[src/rtl/tsn_str_pkg.sv]
// tsn_str_pkg: shared TSN stream types, width defaults and TKEEP helpers.
package tsn_str_pkg;
  localparam int TSN_DATA_W    = 32;
  localparam int TSN_KEEP_W    = TSN_DATA_W / 8;
  localparam int TSN_MAX_BEATS = 1024;
  localparam int TSN_CNT_W     = 11;
  localparam int TSN_BCNT_W    = $clog2(TSN_KEEP_W + 1);
  typedef enum logic [1:0] {ST_IDLE, ST_XFER, ST_FLUSH} arb_state_t;
  function automatic logic [TSN_BCNT_W-1:0] keep_bytes(input logic [TSN_KEEP_W-1:0] keep);
    return TSN_BCNT_W'($countones(keep));
  endfunction
endpackage

[src/rtl/tsn_str_pkt_arbiter_rr_arb2.sv]
// rr_arb2: combinational 2-requester round-robin picker.
module rr_arb2
  import tsn_str_pkg::*;
(
  input  logic [1:0] req,
  input  logic       last_grant,
  output logic       grant,
  output logic       gnt_vld
);
  assign grant   = &req ? ~last_grant : req[1];
  assign gnt_vld = |req;
endmodule

[src/rtl/tsn_str_pkt_arbiter.sv]
// tsn_str_pkt_arbiter: packet-level 2:1 AXI4-Stream arbiter with a beat watchdog
// that forces TLAST at MAX_BEATS and flushes the remainder of the offending packet.
module tsn_str_pkt_arbiter
  import tsn_str_pkg::*;
#(
  parameter int DATA_W    = TSN_DATA_W,
  parameter int KEEP_W    = TSN_KEEP_W,
  parameter int MAX_BEATS = TSN_MAX_BEATS,
  parameter int CNT_W     = TSN_CNT_W
) (
  input  logic              CLK,
  input  logic              RSTN,
  input  logic [DATA_W-1:0] S0_TDATA,
  input  logic [KEEP_W-1:0] S0_TKEEP,
  input  logic              S0_TLAST,
  input  logic              S0_TUSER,
  input  logic              S0_TVALID,
  output logic              S0_TREADY,
  input  logic [DATA_W-1:0] S1_TDATA,
  input  logic [KEEP_W-1:0] S1_TKEEP,
  input  logic              S1_TLAST,
  input  logic              S1_TUSER,
  input  logic              S1_TVALID,
  output logic              S1_TREADY,
  output logic [DATA_W-1:0] M_TDATA,
  output logic [KEEP_W-1:0] M_TKEEP,
  output logic              M_TLAST,
  output logic              M_TUSER,
  output logic              M_TVALID,
  input  logic              M_TREADY,
  output logic              GRANT_ID,
  output logic              GRANT_VLD,
  output logic              TRUNC_ERR
);
  localparam logic [CNT_W-1:0] WD_CNT = CNT_W'(MAX_BEATS - 1);
  arb_state_t        state;
  logic              gnt, last_grant, pick, pick_vld;
  logic [CNT_W-1:0]  beat_cnt;
  logic [DATA_W-1:0] s_tdata;
  logic [KEEP_W-1:0] s_tkeep;
  logic              s_tlast, s_tuser, s_tvalid;
  logic              xfer, flush, wd_hit, beat, end_pkt;
  rr_arb2 u_rr (
    .req        ({S1_TVALID, S0_TVALID}),
    .last_grant (last_grant),
    .grant      (pick),
    .gnt_vld    (pick_vld)
  );
  assign xfer     = state == ST_XFER;
  assign flush    = state == ST_FLUSH;
  assign s_tdata  = gnt ? S1_TDATA  : S0_TDATA;
  assign s_tkeep  = gnt ? S1_TKEEP  : S0_TKEEP;
  assign s_tlast  = gnt ? S1_TLAST  : S0_TLAST;
  assign s_tuser  = gnt ? S1_TUSER  : S0_TUSER;
  assign s_tvalid = gnt ? S1_TVALID : S0_TVALID;
  assign wd_hit   = beat_cnt == WD_CNT;
  assign beat     = xfer & s_tvalid & M_TREADY;
  assign end_pkt  = s_tlast | wd_hit;
  assign M_TDATA  = xfer ? s_tdata : '0;
  assign M_TKEEP  = xfer ? s_tkeep : '0;
  assign M_TUSER  = xfer & s_tuser;
  assign M_TLAST  = xfer & end_pkt;
  assign M_TVALID = xfer & s_tvalid;
  // in FLUSH the granted source is drained unconditionally, the other stays blocked
  assign S0_TREADY = ~gnt & (xfer ? M_TREADY : flush);
  assign S1_TREADY =  gnt & (xfer ? M_TREADY : flush);
  assign GRANT_ID  = gnt;
  always_ff @(posedge CLK or negedge RSTN) begin
    if (!RSTN) begin
      state      <= ST_IDLE;
      gnt        <= 1'b0;
      last_grant <= 1'b1;
      beat_cnt   <= '0;
      GRANT_VLD  <= 1'b0;
      TRUNC_ERR  <= 1'b0;
    end else begin
      TRUNC_ERR <= 1'b0;
      unique case (state)
        ST_IDLE: if (pick_vld) begin
          gnt       <= pick;
          state     <= ST_XFER;
          GRANT_VLD <= 1'b1;
        end
        ST_XFER: if (beat) begin
          beat_cnt <= end_pkt ? '0 : beat_cnt + 1'b1;
          if (end_pkt) begin
            last_grant <= gnt;
            GRANT_VLD  <= 1'b0;
            TRUNC_ERR  <= ~s_tlast;
            state      <= s_tlast ? ST_IDLE : ST_FLUSH;
          end
        end
        ST_FLUSH: if (s_tvalid && s_tlast) state <= ST_IDLE;
        default: state <= ST_IDLE;
      endcase
    end
  end
endmodule

[config.mk]
export PLATFORM = ihp-sg13g2
export DESIGN_NAME = tsn_str_pkt_arbiter
export DESIGN_NICKNAME = d
export VERILOG_FILES = /design/src/rtl/tsn_str_pkg.sv /design/src/rtl/tsn_str_pkt_arbiter_rr_arb2.sv /design/src/rtl/tsn_str_pkt_arbiter.sv
export SDC_FILE = /design/constraint.sdc
export NUM_CORES = 1
export LEC_CHECK = 0
export ABC_AREA = 1
export BUFFER_PORTS_ARGS = -buffer_cell sg13g2_buf_4
export CELL_PAD_IN_SITES_DETAIL_PLACEMENT = 1
export CELL_PAD_IN_SITES_GLOBAL_PLACEMENT = 1
export CORE_MARGIN = 20
export CORE_UTILIZATION = 28
export CTS_CLUSTER_DIAMETER = 40
export CTS_CLUSTER_SIZE = 8
export DETAILED_ROUTE_END_ITERATION = 10
export PLACE_DENSITY_LB_ADDON = 0.1
export SYNTH_ARGS = -nofsm -noshare
export SYNTH_HDL_FRONTEND = slang
export SYNTH_HIERARCHICAL = 1
export SYNTH_SLANG_ARGS = --single-unit
[constraint.sdc]
create_clock -name CLK -period 1.4 [get_ports CLK]
set_input_delay 0.07 -clock CLK [delete_from_list [all_inputs] [get_ports CLK]]
set_output_delay 0.07 -clock CLK [all_outputs]
set_load 0.05 [all_outputs]
==> results of run 1 <==
-- worst reg2reg max path, stage by stage (launching register included) --
cell	delay, ns
dfrbpq_1	0.20
nand2_1	0.14
nor2_1	0.13
nand3_1	0.14
nand2_1	0.09
nand3_1	0.11
buf_1	0.16
inv_2	0.10
nor3_1	0.06
-- per-layer routing --
metal / up-vias / share of wire / GRT usage
Metal1: 1029 / - / -
Metal2: 853 / 0.57 / 0.201
Metal3: 10 / 0.43 / 0.113
Metal4: 0 / 0.0049 / 0
Metal5: - / 0 / 0
-- power groups by stage --
stage | Combinational, mW | Sequential (mW) | Clock [mW]
after global placement | 3.52 | 0.882 | 0
after CTS | 3.58 | 0.877 | 0.264
final | 3.57 | 0.876 | 0.257
after floorplan | 2.11 | 0.925 | 0
after detailed placement | 3.57 | 0.884 | 0
after global routing | 3.81 | 0.884 | 0.282
-- layout make-up --
type / count / area [µm²] / share of cell area
multi-input cells: 146 / 1310 / 0.292
clock buffers: 5 / 72.6 / 0.0161
flip-flops and latches: 17 / 833 / 0.185
inverters: 50 / 285 / 0.0633
repair buffers: 147 / 1980 / 0.440
clock inverters: 3 / 16.3 / 0.00363
-- cells in the mapped netlist --
master     n  area share
buf_1     12       0.034
nor3_1     8       0.029
nand2_1   13       0.037
nand3_1    5       0.018
nand2b_1   2      0.0072
nor3_2     1      0.0065
nor2_1    14       0.040
nand3b_1   1      0.0050
nor2b_1    3       0.011
nand2_2    2      0.0086
nor2_2     2      0.0086
o21ai_1   41        0.15
inv_4      1      0.0043
dfrbpq_1  17        0.33
a21oi_1   48        0.17
and2_1     1      0.0036
a21oi_2    1      0.0057
inv_2      4       0.011
inv_1     45       0.097
and3_1     4       0.020
buf_2      1      0.0036
-- final timing paths --
| check | from | endpoint | depth (start not counted) |
|---|---|---|---|
| setup / recovery | state[0] | M_TDATA[18] | 7 |
| hold / removal | RSTN | beat_cnt[1] | 1 |
| setup reg to reg | beat_cnt[0] | beat_cnt[8] | 8 |
| hold reg to reg | beat_cnt[10] | beat_cnt[10] | 1 |
| max in group asynchronous | RSTN | TRUNC_ERR | 2 |
| min in group CLK | S1_TVALID | GRANT_ID | 5 |
-- what timing repair did --
item                       4_1_cts  5_1_grt
hold buffers                     0        0
setup buffers                    0        2
gates resized for setup          2        4
pin swaps                        0        1
setup endpoints to repair        6       29
hold endpoints to repair         0        0
-- state kept, by name, summed over array words and instances (netlist names) --
register and cells:
last_grant 1, TRUNC_ERR 1, GRANT_VLD 1, beat_cnt 11
state 2, GRANT_ID 1
-- stage by stage --
stage / utilization / worst slack [ns] / power (mW) / instance area, µm² / cells
final: 0.525 / 0.104 / 4.71 / 4500 / 368
after global routing: 0.525 / 0.00397 / 4.97 / 4500 / 368
after CTS: 0.522 / 0.0314 / 4.72 / 4480 / 366
after detailed placement: 0.511 / 0.121 / 4.45 / 4380 / 358
after global placement: 0.511 / 0.196 / 4.40 / 4380 / 358
after floorplan: - / 0.174 / 3.03 / 2530 / 226
-- kinds of logic (layout without fill, tap and decap cells) --
| logic type | count (synthesis) | in the layout |
|---|---|---|
| buf+inv | 63 | 205 |
| simple gates | 56 | 56 |
| compound gates | 90 | 90 |
| flops | 17 | 17 |
==> qor.log, run 1 <==
[drt] count of routing violations after the opening detailed-route iteration 83
[yosys] register bit count reported by yosys 17
[timing] worst slew slack as a fraction of its limit 0.901
[yosys] number of warnings issued by yosys 4
[critical_path] Critical Path Max Stage Delay 0.20 ns
[drt] # DRC 0
[finish] number of nets in the finished design 448
[timing] hold violation count in the final report 0
[pwr] share of power burned in combinational logic 0.759
[yosys] combinational family with the most area after synthesis compound AO/OA/AOI/OAI gates
[pwr] maximum ir drop on the vdd rail 12600 µV
[critical_path] flop-to-flop setup slack 0.17 ns
[timing] number of max-fanout violations in the final report 0
[place] routability-driven placement congestion ratio 0.516
[global_route] via count of the first global-routing pass 1983
[timing] crit share post-route 0.926
[finish] area grow syn2layout 78.0%
[cts] number of buffers on the longest clock path 2
[yosys] Post-Syn Instances 226
[finish] number of fill cells in the layout 653
[global_route] Tot GR Track Use 0.0757
[pwr] net switching power 2.54 mW
[cts] Clock Latency Late Sink 0.19 ns
[drt] TritonRoute pass-1 iters 4
[yosys] share of synthesized area spent on multiplexers 0
[timing] setup skew after layout 0.00382 ns
[drt] routed wire length on Metal3 4300 µm
[drt] wire length on Metal4 49 µm
[pwr] internal power consumption 2.17 mW
[place] placed wire-length estimate after detailed placement 9080 µm
[global_route] global-route wire length before repair 14800 µm
[pwr] proportion of total power due to net switching 0.539
[die] starting density of the core 0.295
[critical_path] Worst EP required 1.33 ns
[timing] Final setup viols 0
[drt] antenna-violating nets left 0
[timing] final hold slack 0.0812 ns
[cts] CTS tree built
[finish] commonest non-fill, non-tap cell in the layout buf_4
[global_route] largest net degree at the start of global routing 9
[drt] Routed wire per std cell 27.3 µm
[global_route] global route total overflow 0
[critical_path] biggest fanout along the worst timing path 8
[die] horizontal extent of the die 135 µm
[critical_path] CP Data Arrival Time 1.23 ns
[pwr] static leakage power 256 nW
[drt] wire length the detailed router placed on Metal2 5700 µm
[pwr] relative contribution of the clock network to total power 0.055
[die] core box area 0.00858 mm²
[place] Port Buffer Count 124
[die] top-level port count 125
[timing] clock period minus worst slack 1.30 ns
[yosys] mean instance size in the synthesized netlist 11.2 µm²
[critical_path] critical path class flip-flop to output port
[critical_path] worst path cell trace inv_2 -> nor2_2 -> buf_1 -> buf_2 -> o21ai_1 -> a21oi_1 -> buf_4
[critical_path] Max stage delay cell, worst path dfrbpq_1
[die] cell row count 24
[finish] share of layout cells above drive strength 1 0.399
[die] Die Span Y 135 µm
[yosys] share of synthesized area occupied by flip-flops and latches 0.330
[critical_path] combined buffer and inverter count along the critical path 4
[cts] clock transition at the register clock pins on the worst setup and hold paths after CTS 0.04 ns
[timing] Least-Margin Pin Slew 0.248 ns
[drt] routed via count divided by cell count 5.14
[timing] fin. max-slew vios 0
[timing] fmax 772 MHz
[finish] top library cells by usage in the layout, fill and taps aside buf_4 (129), inv_1 (48), a21oi_1 (48)
[die] num tapcells 0
[yosys] post-synthesis cell area 0.00253 mm²
[yosys] post-synthesis simple-gate area fraction 0.195
[timing] setup total negative slack 0 ns
[yosys] net count after synthesis 307
[drt] total routed wirelength 10000 µm
[timing] RSZ-0062 raised after global routing false
[die] die area 0.0182 mm²
[global_route] initial antenna violation count 0
[pwr] cell area power density 1050 mW/mm²
[yosys] Compound-Gate Fraction of Synth Area 0.325
[finish] diodes inserted 0
[cts] Clock Sinks 17
[pwr] Sequential Power Share 0.186
[cts] H-tree depth 2
[yosys] XOR/XNOR Fraction of Synth Area 0
[critical_path] startpoint type of the worst setup path flip-flop
[cts] TritonCTS buffer count 5
[critical_path] endpoint class of the critical path output port
[hold_path] Hold Crit Class input pin to async pin
[run] number of max-capacitance violations reported 0
[cts] buffer cell driving the clock tree root buf_4
[status] result of the run completed
[drt] total via count after detailed routing 1892
[yosys] Synth cell types 21
[critical_path] kind of cell with the highest combined delay on the critical path buffers and inverters
Power figures use the tool's default switching activity.
==> run 2: changes to the inputs <==
--- a/config.mk
+++ b/config.mk
@@ -6,11 +6,13 @@
 export NUM_CORES = 1
 export LEC_CHECK = 0
 export ABC_AREA = 1
+export ABC_CLOCK_PERIOD_IN_PS = 1100
 export BUFFER_PORTS_ARGS = -buffer_cell sg13g2_buf_4
 export CELL_PAD_IN_SITES_DETAIL_PLACEMENT = 1
 export CELL_PAD_IN_SITES_GLOBAL_PLACEMENT = 1
+export CORE_ASPECT_RATIO = 1.75
 export CORE_MARGIN = 20
-export CORE_UTILIZATION = 28
+export CORE_UTILIZATION = 25
 export CTS_CLUSTER_DIAMETER = 40
 export CTS_CLUSTER_SIZE = 8
 export DETAILED_ROUTE_END_ITERATION = 10
==> constraint.sdc (replaced) <==
create_clock -name CLK -period 1.1 [get_ports CLK]
set_input_delay 0.055 -clock CLK [delete_from_list [all_inputs] [get_ports CLK]]
set_output_delay 0.055 -clock CLK [all_outputs]
set_load 0.05 [all_outputs]
==> qor.log, run 2 (same netlist as run 1, synthesis figures left out) <==
[critical_path] startpoint type of the worst setup path flip-flop
[critical_path] Max stage delay cell, worst path dfrbpq_2
[finish] diodes inserted 0 [unchanged]
[global_route] initial antenna violation count 0 [unchanged]
[die] starting density of the core 0.259 [-0.0353]
[pwr] maximum ir drop on the vdd rail 11100 µV [-12%]
[timing] RSZ-0062 raised after global routing true
[hold_path] Hold Crit Class input pin to async pin
[pwr] cell area power density 1420 mW/mm² [+36%]
[place] placed wire-length estimate after detailed placement 9180 µm [+1.0%]
[critical_path] biggest fanout along the worst timing path 4 [-4]
[finish] area of all sequential standard cells 842 µm² [+1.1%]
[run] number of max-capacitance violations reported 0 [unchanged]
[finish] number of flip-flops under the largest register name 11 [unchanged]
[critical_path] Worst EP required 1.17 ns [-0.16 ns]
[finish] register with the most flip-flops beat_cnt
[die] die area 0.0201 mm² [+10%]
[global_route] via count of the first global-routing pass 1965 [-0.91%]
[drt] antenna-violating nets left 0 [unchanged]
[pwr] overall power consumption 7.88 mW [+67%]
[place] Port Buffer Count 124 [unchanged]
[timing] clock period minus worst slack 1.12 ns
[critical_path] endpoint class of the critical path flip-flop
[cts] H-tree depth 2 [unchanged]
[critical_path] critical path class flip-flop to flip-flop
[timing] number of max-fanout violations in the final report 0 [unchanged]
[timing] setup skew after layout 0.00480 ns [+0.000985 ns]
[cts] Clock Latency Late Sink 0.19 ns [about the same]
[timing] Final setup viols 1 [+1]
[cts] Clock Sinks 17 [unchanged]
[drt] total via count after detailed routing 1994 [+5.4%]
[timing] hold violation count in the final report 0 [unchanged]
[critical_path] CP dominant cell by count nor2_2
[timing] fin. max-slew vios 0 [unchanged]
[timing] worst slew slack as a fraction of its limit 0.905 [+0.00401]
[pwr] static leakage power 283 nW [+10%]
[timing] crit share post-route 1.02
[timing] final worst slack -0.0195 ns [-0.124 ns]
[die] top-level port count 125 [unchanged]
[cts] CTS tree built
[finish] area grow syn2layout 120%
[place] routability-driven placement congestion ratio 0.633 [+23%]
[drt] total routed wirelength 10800 µm [+7.1%]
[drt] Routed wire per std cell 27.1 µm [-0.74%]
[global_route] largest net degree at the start of global routing 9 [unchanged]
[status] result of the run finished with violations
[finish] share of layout cells above drive strength 1 0.562 [+0.162]
[finish] Top Registers beat_cnt (11), state (2)
[die] Die Span Y 173 µm [+28%]
[critical_path] CP Data Arrival Time 1.19 ns [-0.04 ns]
[timing] Least-Margin Pin Slew 0.238 ns [-0.0101 ns]
[global_route] global route total overflow 0 [unchanged]
[timing] final hold slack 0.0692 ns [-0.0120 ns]
[cts] TritonCTS buffer count 5 [unchanged]
[drt] TritonRoute pass-1 iters 4 [unchanged]
[place] Cell Area, Placed 0.00467 mm² [+6.5%]
[finish] Non-Filler Cell Area, Final 0.00555 mm² [+23%]
[critical_path] Critical Path Max Stage Delay 0.20 ns [about the same]
[die] horizontal extent of the die 116 µm [-14%]
[finish] commonest non-fill, non-tap cell in the layout buf_4
[die] num tapcells 0 [unchanged]
[timing] fmax 893 MHz
[drt] count of routing violations after the opening detailed-route iteration 58 [-30%]
[critical_path] worst path cell trace inv_4 -> nor2_2 -> nand2_2 -> nor2_2 -> buf_8 -> inv_8 -> nor3_2 -> and2_2 -> nor2_2 -> nor3_2
[finish] multi-input gate area in the final layout 0.00158 mm² [+20%]
[global_route] global-route wire length before repair 15100 µm [+2.6%]
[cts] clock transition at the register clock pins on the worst setup and hold paths after CTS 0.04 ns [about the same]
[critical_path] kind of cell with the highest combined delay on the critical path simple AND/OR/NAND/NOR gates
[finish] top library cells by usage in the layout, fill and taps aside buf_4 (95), buf_8 (48), inv_1 (47)
[finish] number of fill cells in the layout 697 [+6.7%]
[cts] number of buffers on the longest clock path 2 [unchanged]
[critical_path] combined buffer and inverter count along the critical path 3 [-1]
[die] cell row count 34 [+42%]
[die] core box area 0.00975 mm² [+14%]
[critical_path] flop-to-flop setup slack -0.02 ns [-0.19 ns]
[cts] # hold bufs at CTS 0 [unchanged]
[cts] buffer cell driving the clock tree root buf_4
[drt] routed via count divided by cell count 5.02 [-2.3%]
[finish] number of nets in the finished design 477 [+6.5%]
[global_route] Tot GR Track Use 0.0709 [-0.00479]
[drt] # DRC 0 [unchanged]
[status] violated checks setup timing
==> run 2: final timing paths <==
path                               end  cells past startpoint  startpoint
hold / removal             beat_cnt[9]                      1        RSTN
setup / recovery           beat_cnt[4]                     10    state[0]
hold reg to reg              GRANT_VLD                      2   GRANT_VLD
min in group CLK              GRANT_ID                      5   S1_TVALID
max in group asynchronous    TRUNC_ERR                      2        RSTN
setup reg to reg           beat_cnt[4]                     10    state[0]
==> run 2: timing repair <==
action	CTS	global route
setup buffers	1	10
endpoints found under the hold margin	0	0
endpoints found under the setup margin	43	52
resized for setup	37	84
pin swaps	2	16
==> run 2: routing by layer <==
layer   vias to the layer above  GRT usage  wire (µm)
Metal3                       27      0.103       4380
Metal2                      876      0.192       6130
Metal5                        -          0          0
Metal1                     1091          -          -
Metal4                        0          0        255
==> run 2: metrics by stage <==
stage | setup TNS [ns] | utilization | cells | setup WS, ns
floorplan | -0.122 | - | 226 | -0.0103
global placement | 0 | 0.479 | 378 | 0.0457
detailed placement | 0 | 0.479 | 378 | 0.0154
CTS | -0.00899 | 0.506 | 387 | -0.00521
global route | -0.746 | 0.570 | 397 | -0.0809
finish | -0.0195 | 0.570 | 397 | -0.0195
==> run 2: cell type report <==
class	instances	area share
Clock buffer	5	0.0131
Timing Repair Buffer	176	0.493
Clock inverter	3	0.00294
Multi-Input combinational cell	146	0.284
Inverter	50	0.0555
Sequential cell	17	0.152
==> run 2: worst register-to-register path, stage delays in order (launching register included) <==
cell      delay (ns)
dfrbpq_2        0.20
inv_4           0.03
nor2_2          0.10
nand2_2         0.10
nor2_2          0.09
buf_8           0.11
inv_8           0.03
nor3_2          0.09
and2_2          0.13
nor2_2          0.03
nor3_2          0.08
==> run 2: report_power, final <==
part           internal, mW  switching, mW  total (mW)
Clock                 0.175          0.164       0.339
Sequential             1.07         0.0641        1.13
Combinational          2.93           3.48        6.41
==> run 3: changes to the inputs <==
--- a/config.mk
+++ b/config.mk
@@ -16,8 +16,8 @@
 export CTS_CLUSTER_DIAMETER = 40
 export CTS_CLUSTER_SIZE = 8
 export DETAILED_ROUTE_END_ITERATION = 10
+export GPL_TIMING_DRIVEN = 1
 export PLACE_DENSITY_LB_ADDON = 0.1
 export SYNTH_ARGS = -nofsm -noshare
 export SYNTH_HDL_FRONTEND = slang
-export SYNTH_HIERARCHICAL = 1
 export SYNTH_SLANG_ARGS = --single-unit
==> qor.log, run 3 <==
[yosys] share of synthesized area spent on multiplexers 0 [unchanged]
[drt] count of routing violations after the opening detailed-route iteration 55 [-5.2%]
[finish] non-filler cells in the finished layout 413 [+4.0%]
[yosys] top cell type's share of synthesized area 0.332 [+0.00262]
[finish] area grow syn2layout 131%
[die] num tapcells 0 [unchanged]
[cts] buffer cell driving the clock tree root buf_4
[critical_path] endpoint class of the critical path output port
[timing] RSZ-0062 raised after global routing true
[pwr] cell area power density 1340 mW/mm² [-5.6%]
[die] cell row count 34 [unchanged]
[yosys] Compound-Gate Fraction of Synth Area 0.308 [-0.0177]
[finish] diodes inserted 0 [unchanged]
[status] violated checks setup timing
[yosys] mean instance size in the synthesized netlist 10.9 µm² [-2.1%]
[finish] share of layout cells above drive strength 1 0.559 [-0.00239]
[pwr] overall power consumption 7.77 mW [-1.4%]
[place] Port Buffer Count 124 [unchanged]
[cts] CTS tree built
[yosys] post-synthesis cell area 0.00251 mm² [-0.79%]
[cts] TritonCTS buffer count 5 [unchanged]
[cts] Clock Sinks 17 [unchanged]
[finish] Top Registers beat_cnt (11), state (2)
[critical_path] combined buffer and inverter count along the critical path 3 [unchanged]
[critical_path] critical path class flip-flop to output port
[timing] final worst slack -0.0294 ns [-0.00990 ns]
[finish] commonest non-fill, non-tap cell in the layout buf_4
[hold_path] Hold Crit Class input pin to async pin
[finish] register with the most flip-flops beat_cnt
[timing] number of max-fanout violations in the final report 0 [unchanged]
[global_route] GRT busiest layer Metal2
[die] top-level port count 125 [unchanged]
[drt] Routed wire per std cell 27.2 µm [+0.19%]
[place] placed wire-length estimate after detailed placement 8820 µm [-3.9%]
[yosys] Most used DFF post-synth dfrbpq_1
[yosys] Synth cell types 18 [-14%]
[timing] Least-Margin Pin Slew 0.259 ns [+0.0216 ns]
[yosys] post-synthesis simple-gate area fraction 0.198 [+0.00300]
[die] horizontal extent of the die 116 µm [-0.26%]
[yosys] Post-Syn Instances 229 [+1.3%]
[cts] number of buffers on the longest clock path 2 [unchanged]
[pwr] maximum ir drop on the vdd rail 16100 µV [+45%]
[global_route] global route total overflow 0 [unchanged]
[timing] setup skew after layout 0.00302 ns [-0.00178 ns]
[finish] final cell utilization of the core 0.599 [+0.0291]
[yosys] cells taking the most area after synthesis dfrbpq_1 (33%), o21ai_1 (16%), a21oi_1 (15%)
[critical_path] kind of cell with the highest combined delay on the critical path buffers and inverters
[drt] TritonRoute pass-1 iters 4 [unchanged]
[place] worst setup slack after placement -0.0231 ns [-0.0385 ns]
[pwr] static leakage power 263 nW [-7.1%]
[global_route] global-route wire length before repair 15400 µm [+1.6%]
[global_route] initial antenna violation count 0 [unchanged]
[critical_path] Worst EP required 1.04 ns [-0.13 ns]
[timing] crit share post-route 1.03 [+0.00900]
[timing] worst slew slack as a fraction of its limit 0.897 [-0.00862]
[finish] number of flip-flops under the largest register name 11 [unchanged]
[cts] Clock Latency Late Sink 0.19 ns [about the same]
[timing] fin. max-slew vios 0 [unchanged]
[critical_path] biggest fanout along the worst timing path 5 [+1]
[drt] antenna-violating nets left 0 [unchanged]
[die] core box area 0.00969 mm² [-0.63%]
[place] # placed instances 385 [+1.9%]
[critical_path] CP Data Arrival Time 1.07 ns [-0.12 ns]
[critical_path] Critical Path Max Stage Delay 0.23 ns [+0.03 ns]
[run] number of max-capacitance violations reported 0 [unchanged]
[drt] total routed wirelength 11200 µm [+4.2%]
[global_route] Metal4 Track Usage GR 0 [unchanged]
[critical_path] startpoint type of the worst setup path flip-flop
[yosys] number of warnings issued by yosys 1 [-3]
[timing] Final setup viols 6 [+5]
[die] Die Span Y 172 µm [-0.30%]
[global_route] Metal3 Usage GRT 0.105 [+0.00186]
[status] result of the run finished with violations
[die] die area 0.0200 mm² [-0.56%]
[timing] hold violation count in the final report 0 [unchanged]
[drt] total via count after detailed routing 2097 [+5.2%]
[finish] number of fill cells in the layout 694 [-0.43%]
[yosys] register bit count reported by yosys 17 [unchanged]
[critical_path] Max stage delay cell, worst path dfrbpq_2
[yosys] leading cell types by count after synthesis inv_1 (51), o21ai_1 (44), a21oi_1 (41)
[cts] clock transition at the register clock pins on the worst setup and hold paths after CTS 0.04 ns [about the same]
[place] routability-driven placement congestion ratio 0.621 [-2.0%]
[die] starting density of the core 0.259 [-0.000409]
[global_route] largest net degree at the start of global routing 9 [unchanged]
[finish] top library cells by usage in the layout, fill and taps aside buf_4 (98), inv_1 (50), o21ai_1 (44)
[yosys] share of synthesized area occupied by flip-flops and latches 0.332 [+0.00262]
[drt] routed via count divided by cell count 5.08 [+1.1%]
[yosys] XOR/XNOR Fraction of Synth Area 0.0174 [+0.0174]
[critical_path] worst path cell trace inv_4 -> o21ai_1 -> nand2_1 -> buf_1 -> and3_1 -> buf_8
[drt] # DRC 0 [unchanged]
[global_route] Tot GR Track Use 0.0729 [+0.00196]
[yosys] net count after synthesis 310 [+0.98%]
[global_route] via count of the first global-routing pass 2050 [+4.3%]
[yosys] most frequent cell after synthesis inv_1
[cts] # hold bufs at CTS 0 [unchanged]
[cts] H-tree depth 2 [unchanged]
[global_route] global routing usage on Metal2 0.202 [+0.0101]
[timing] clock period minus worst slack 1.13 ns [+0.00990 ns]
[yosys] combinational family with the most area after synthesis compound AO/OA/AOI/OAI gates
[finish] number of nets in the finished design 493 [+3.4%]
[timing] fmax 885 MHz [-0.88%]
[yosys] leading area contributor after synthesis dfrbpq_1
[run 3: path summary, 6_finish.rpt]
path | from | end | slack [ns] | depth (start not counted)
worst min register to register | beat_cnt[10] | beat_cnt[10] | 0.28 | 1
worst max register to register | GRANT_ID | beat_cnt[4] | -0.02 | 8
min in group CLK | S1_TVALID | GRANT_ID | 0.05 | 3
worst max-delay path | GRANT_ID | M_TLAST | -0.03 | 6
worst min-delay path | RSTN | state[1] | 0.04 | 1
max in group asynchronous | RSTN | GRANT_VLD | 0.74 | 2
[run 3: kinds of logic (layout without fill, tap and decap cells)]
kind of cell / Yosys count / in the layout
compound gates: 85 / 85
buf+inv: 63 / 247
simple gates: 61 / 61
flops: 17 / 17
xor+xnor: 3 / 3
[run 3: power breakdown]
part | switching [mW] | internal (mW)
Sequential | 0.0862 | 1.09
Combinational | 3.28 | 2.99
Clock | 0.155 | 0.175
Total | 3.52 | 4.25
[run 3: cell type report]
class	count	area (µm²)	area share
clock buffer	5	72.6	0.0125
clock inverter	3	16.3	0.00282
sequential	17	851	0.147
multi-input combinational	149	1610	0.277
timing repair buffer	188	2960	0.510
inverter	51	296	0.0510
[run 3: worst reg2reg max path, delay by kind of cell (launching register included)]
kind	cells	stage delay [ns]
AOI/OAI and AO/OA	1	0.19
and+or+nand+nor	3	0.30
DFF	1	0.23
buffers and inverters	4	0.28
[run 3: timing repair]
action	in CTS	in global routing
setup buffers	11	9
setup endpoints to repair	51	52
gates resized for setup	68	72
gates cloned	0	0
pin swaps	5	11
[run 3: stage by stage]
step	area, µm²	hold WS (ns)	TNS, ns
after floorplan	2580	0.152	-0.0445
after global placement	4650	0.235	0
after detailed placement	4650	0.235	-0.0579
after CTS	5260	0.0373	0
after global routing	5800	0.0283	-2.48
final	5800	0.0436	-0.0832
[run 3: per-layer routing]
metal | wire (µm) | part of all wire | up-vias
Metal1 | - | - | 1115
Metal2 | 6580 | 0.59 | 959
Metal3 | 4460 | 0.40 | 23
Metal4 | 176 | 0.016 | 0
Metal5 | 0 | 0 | -
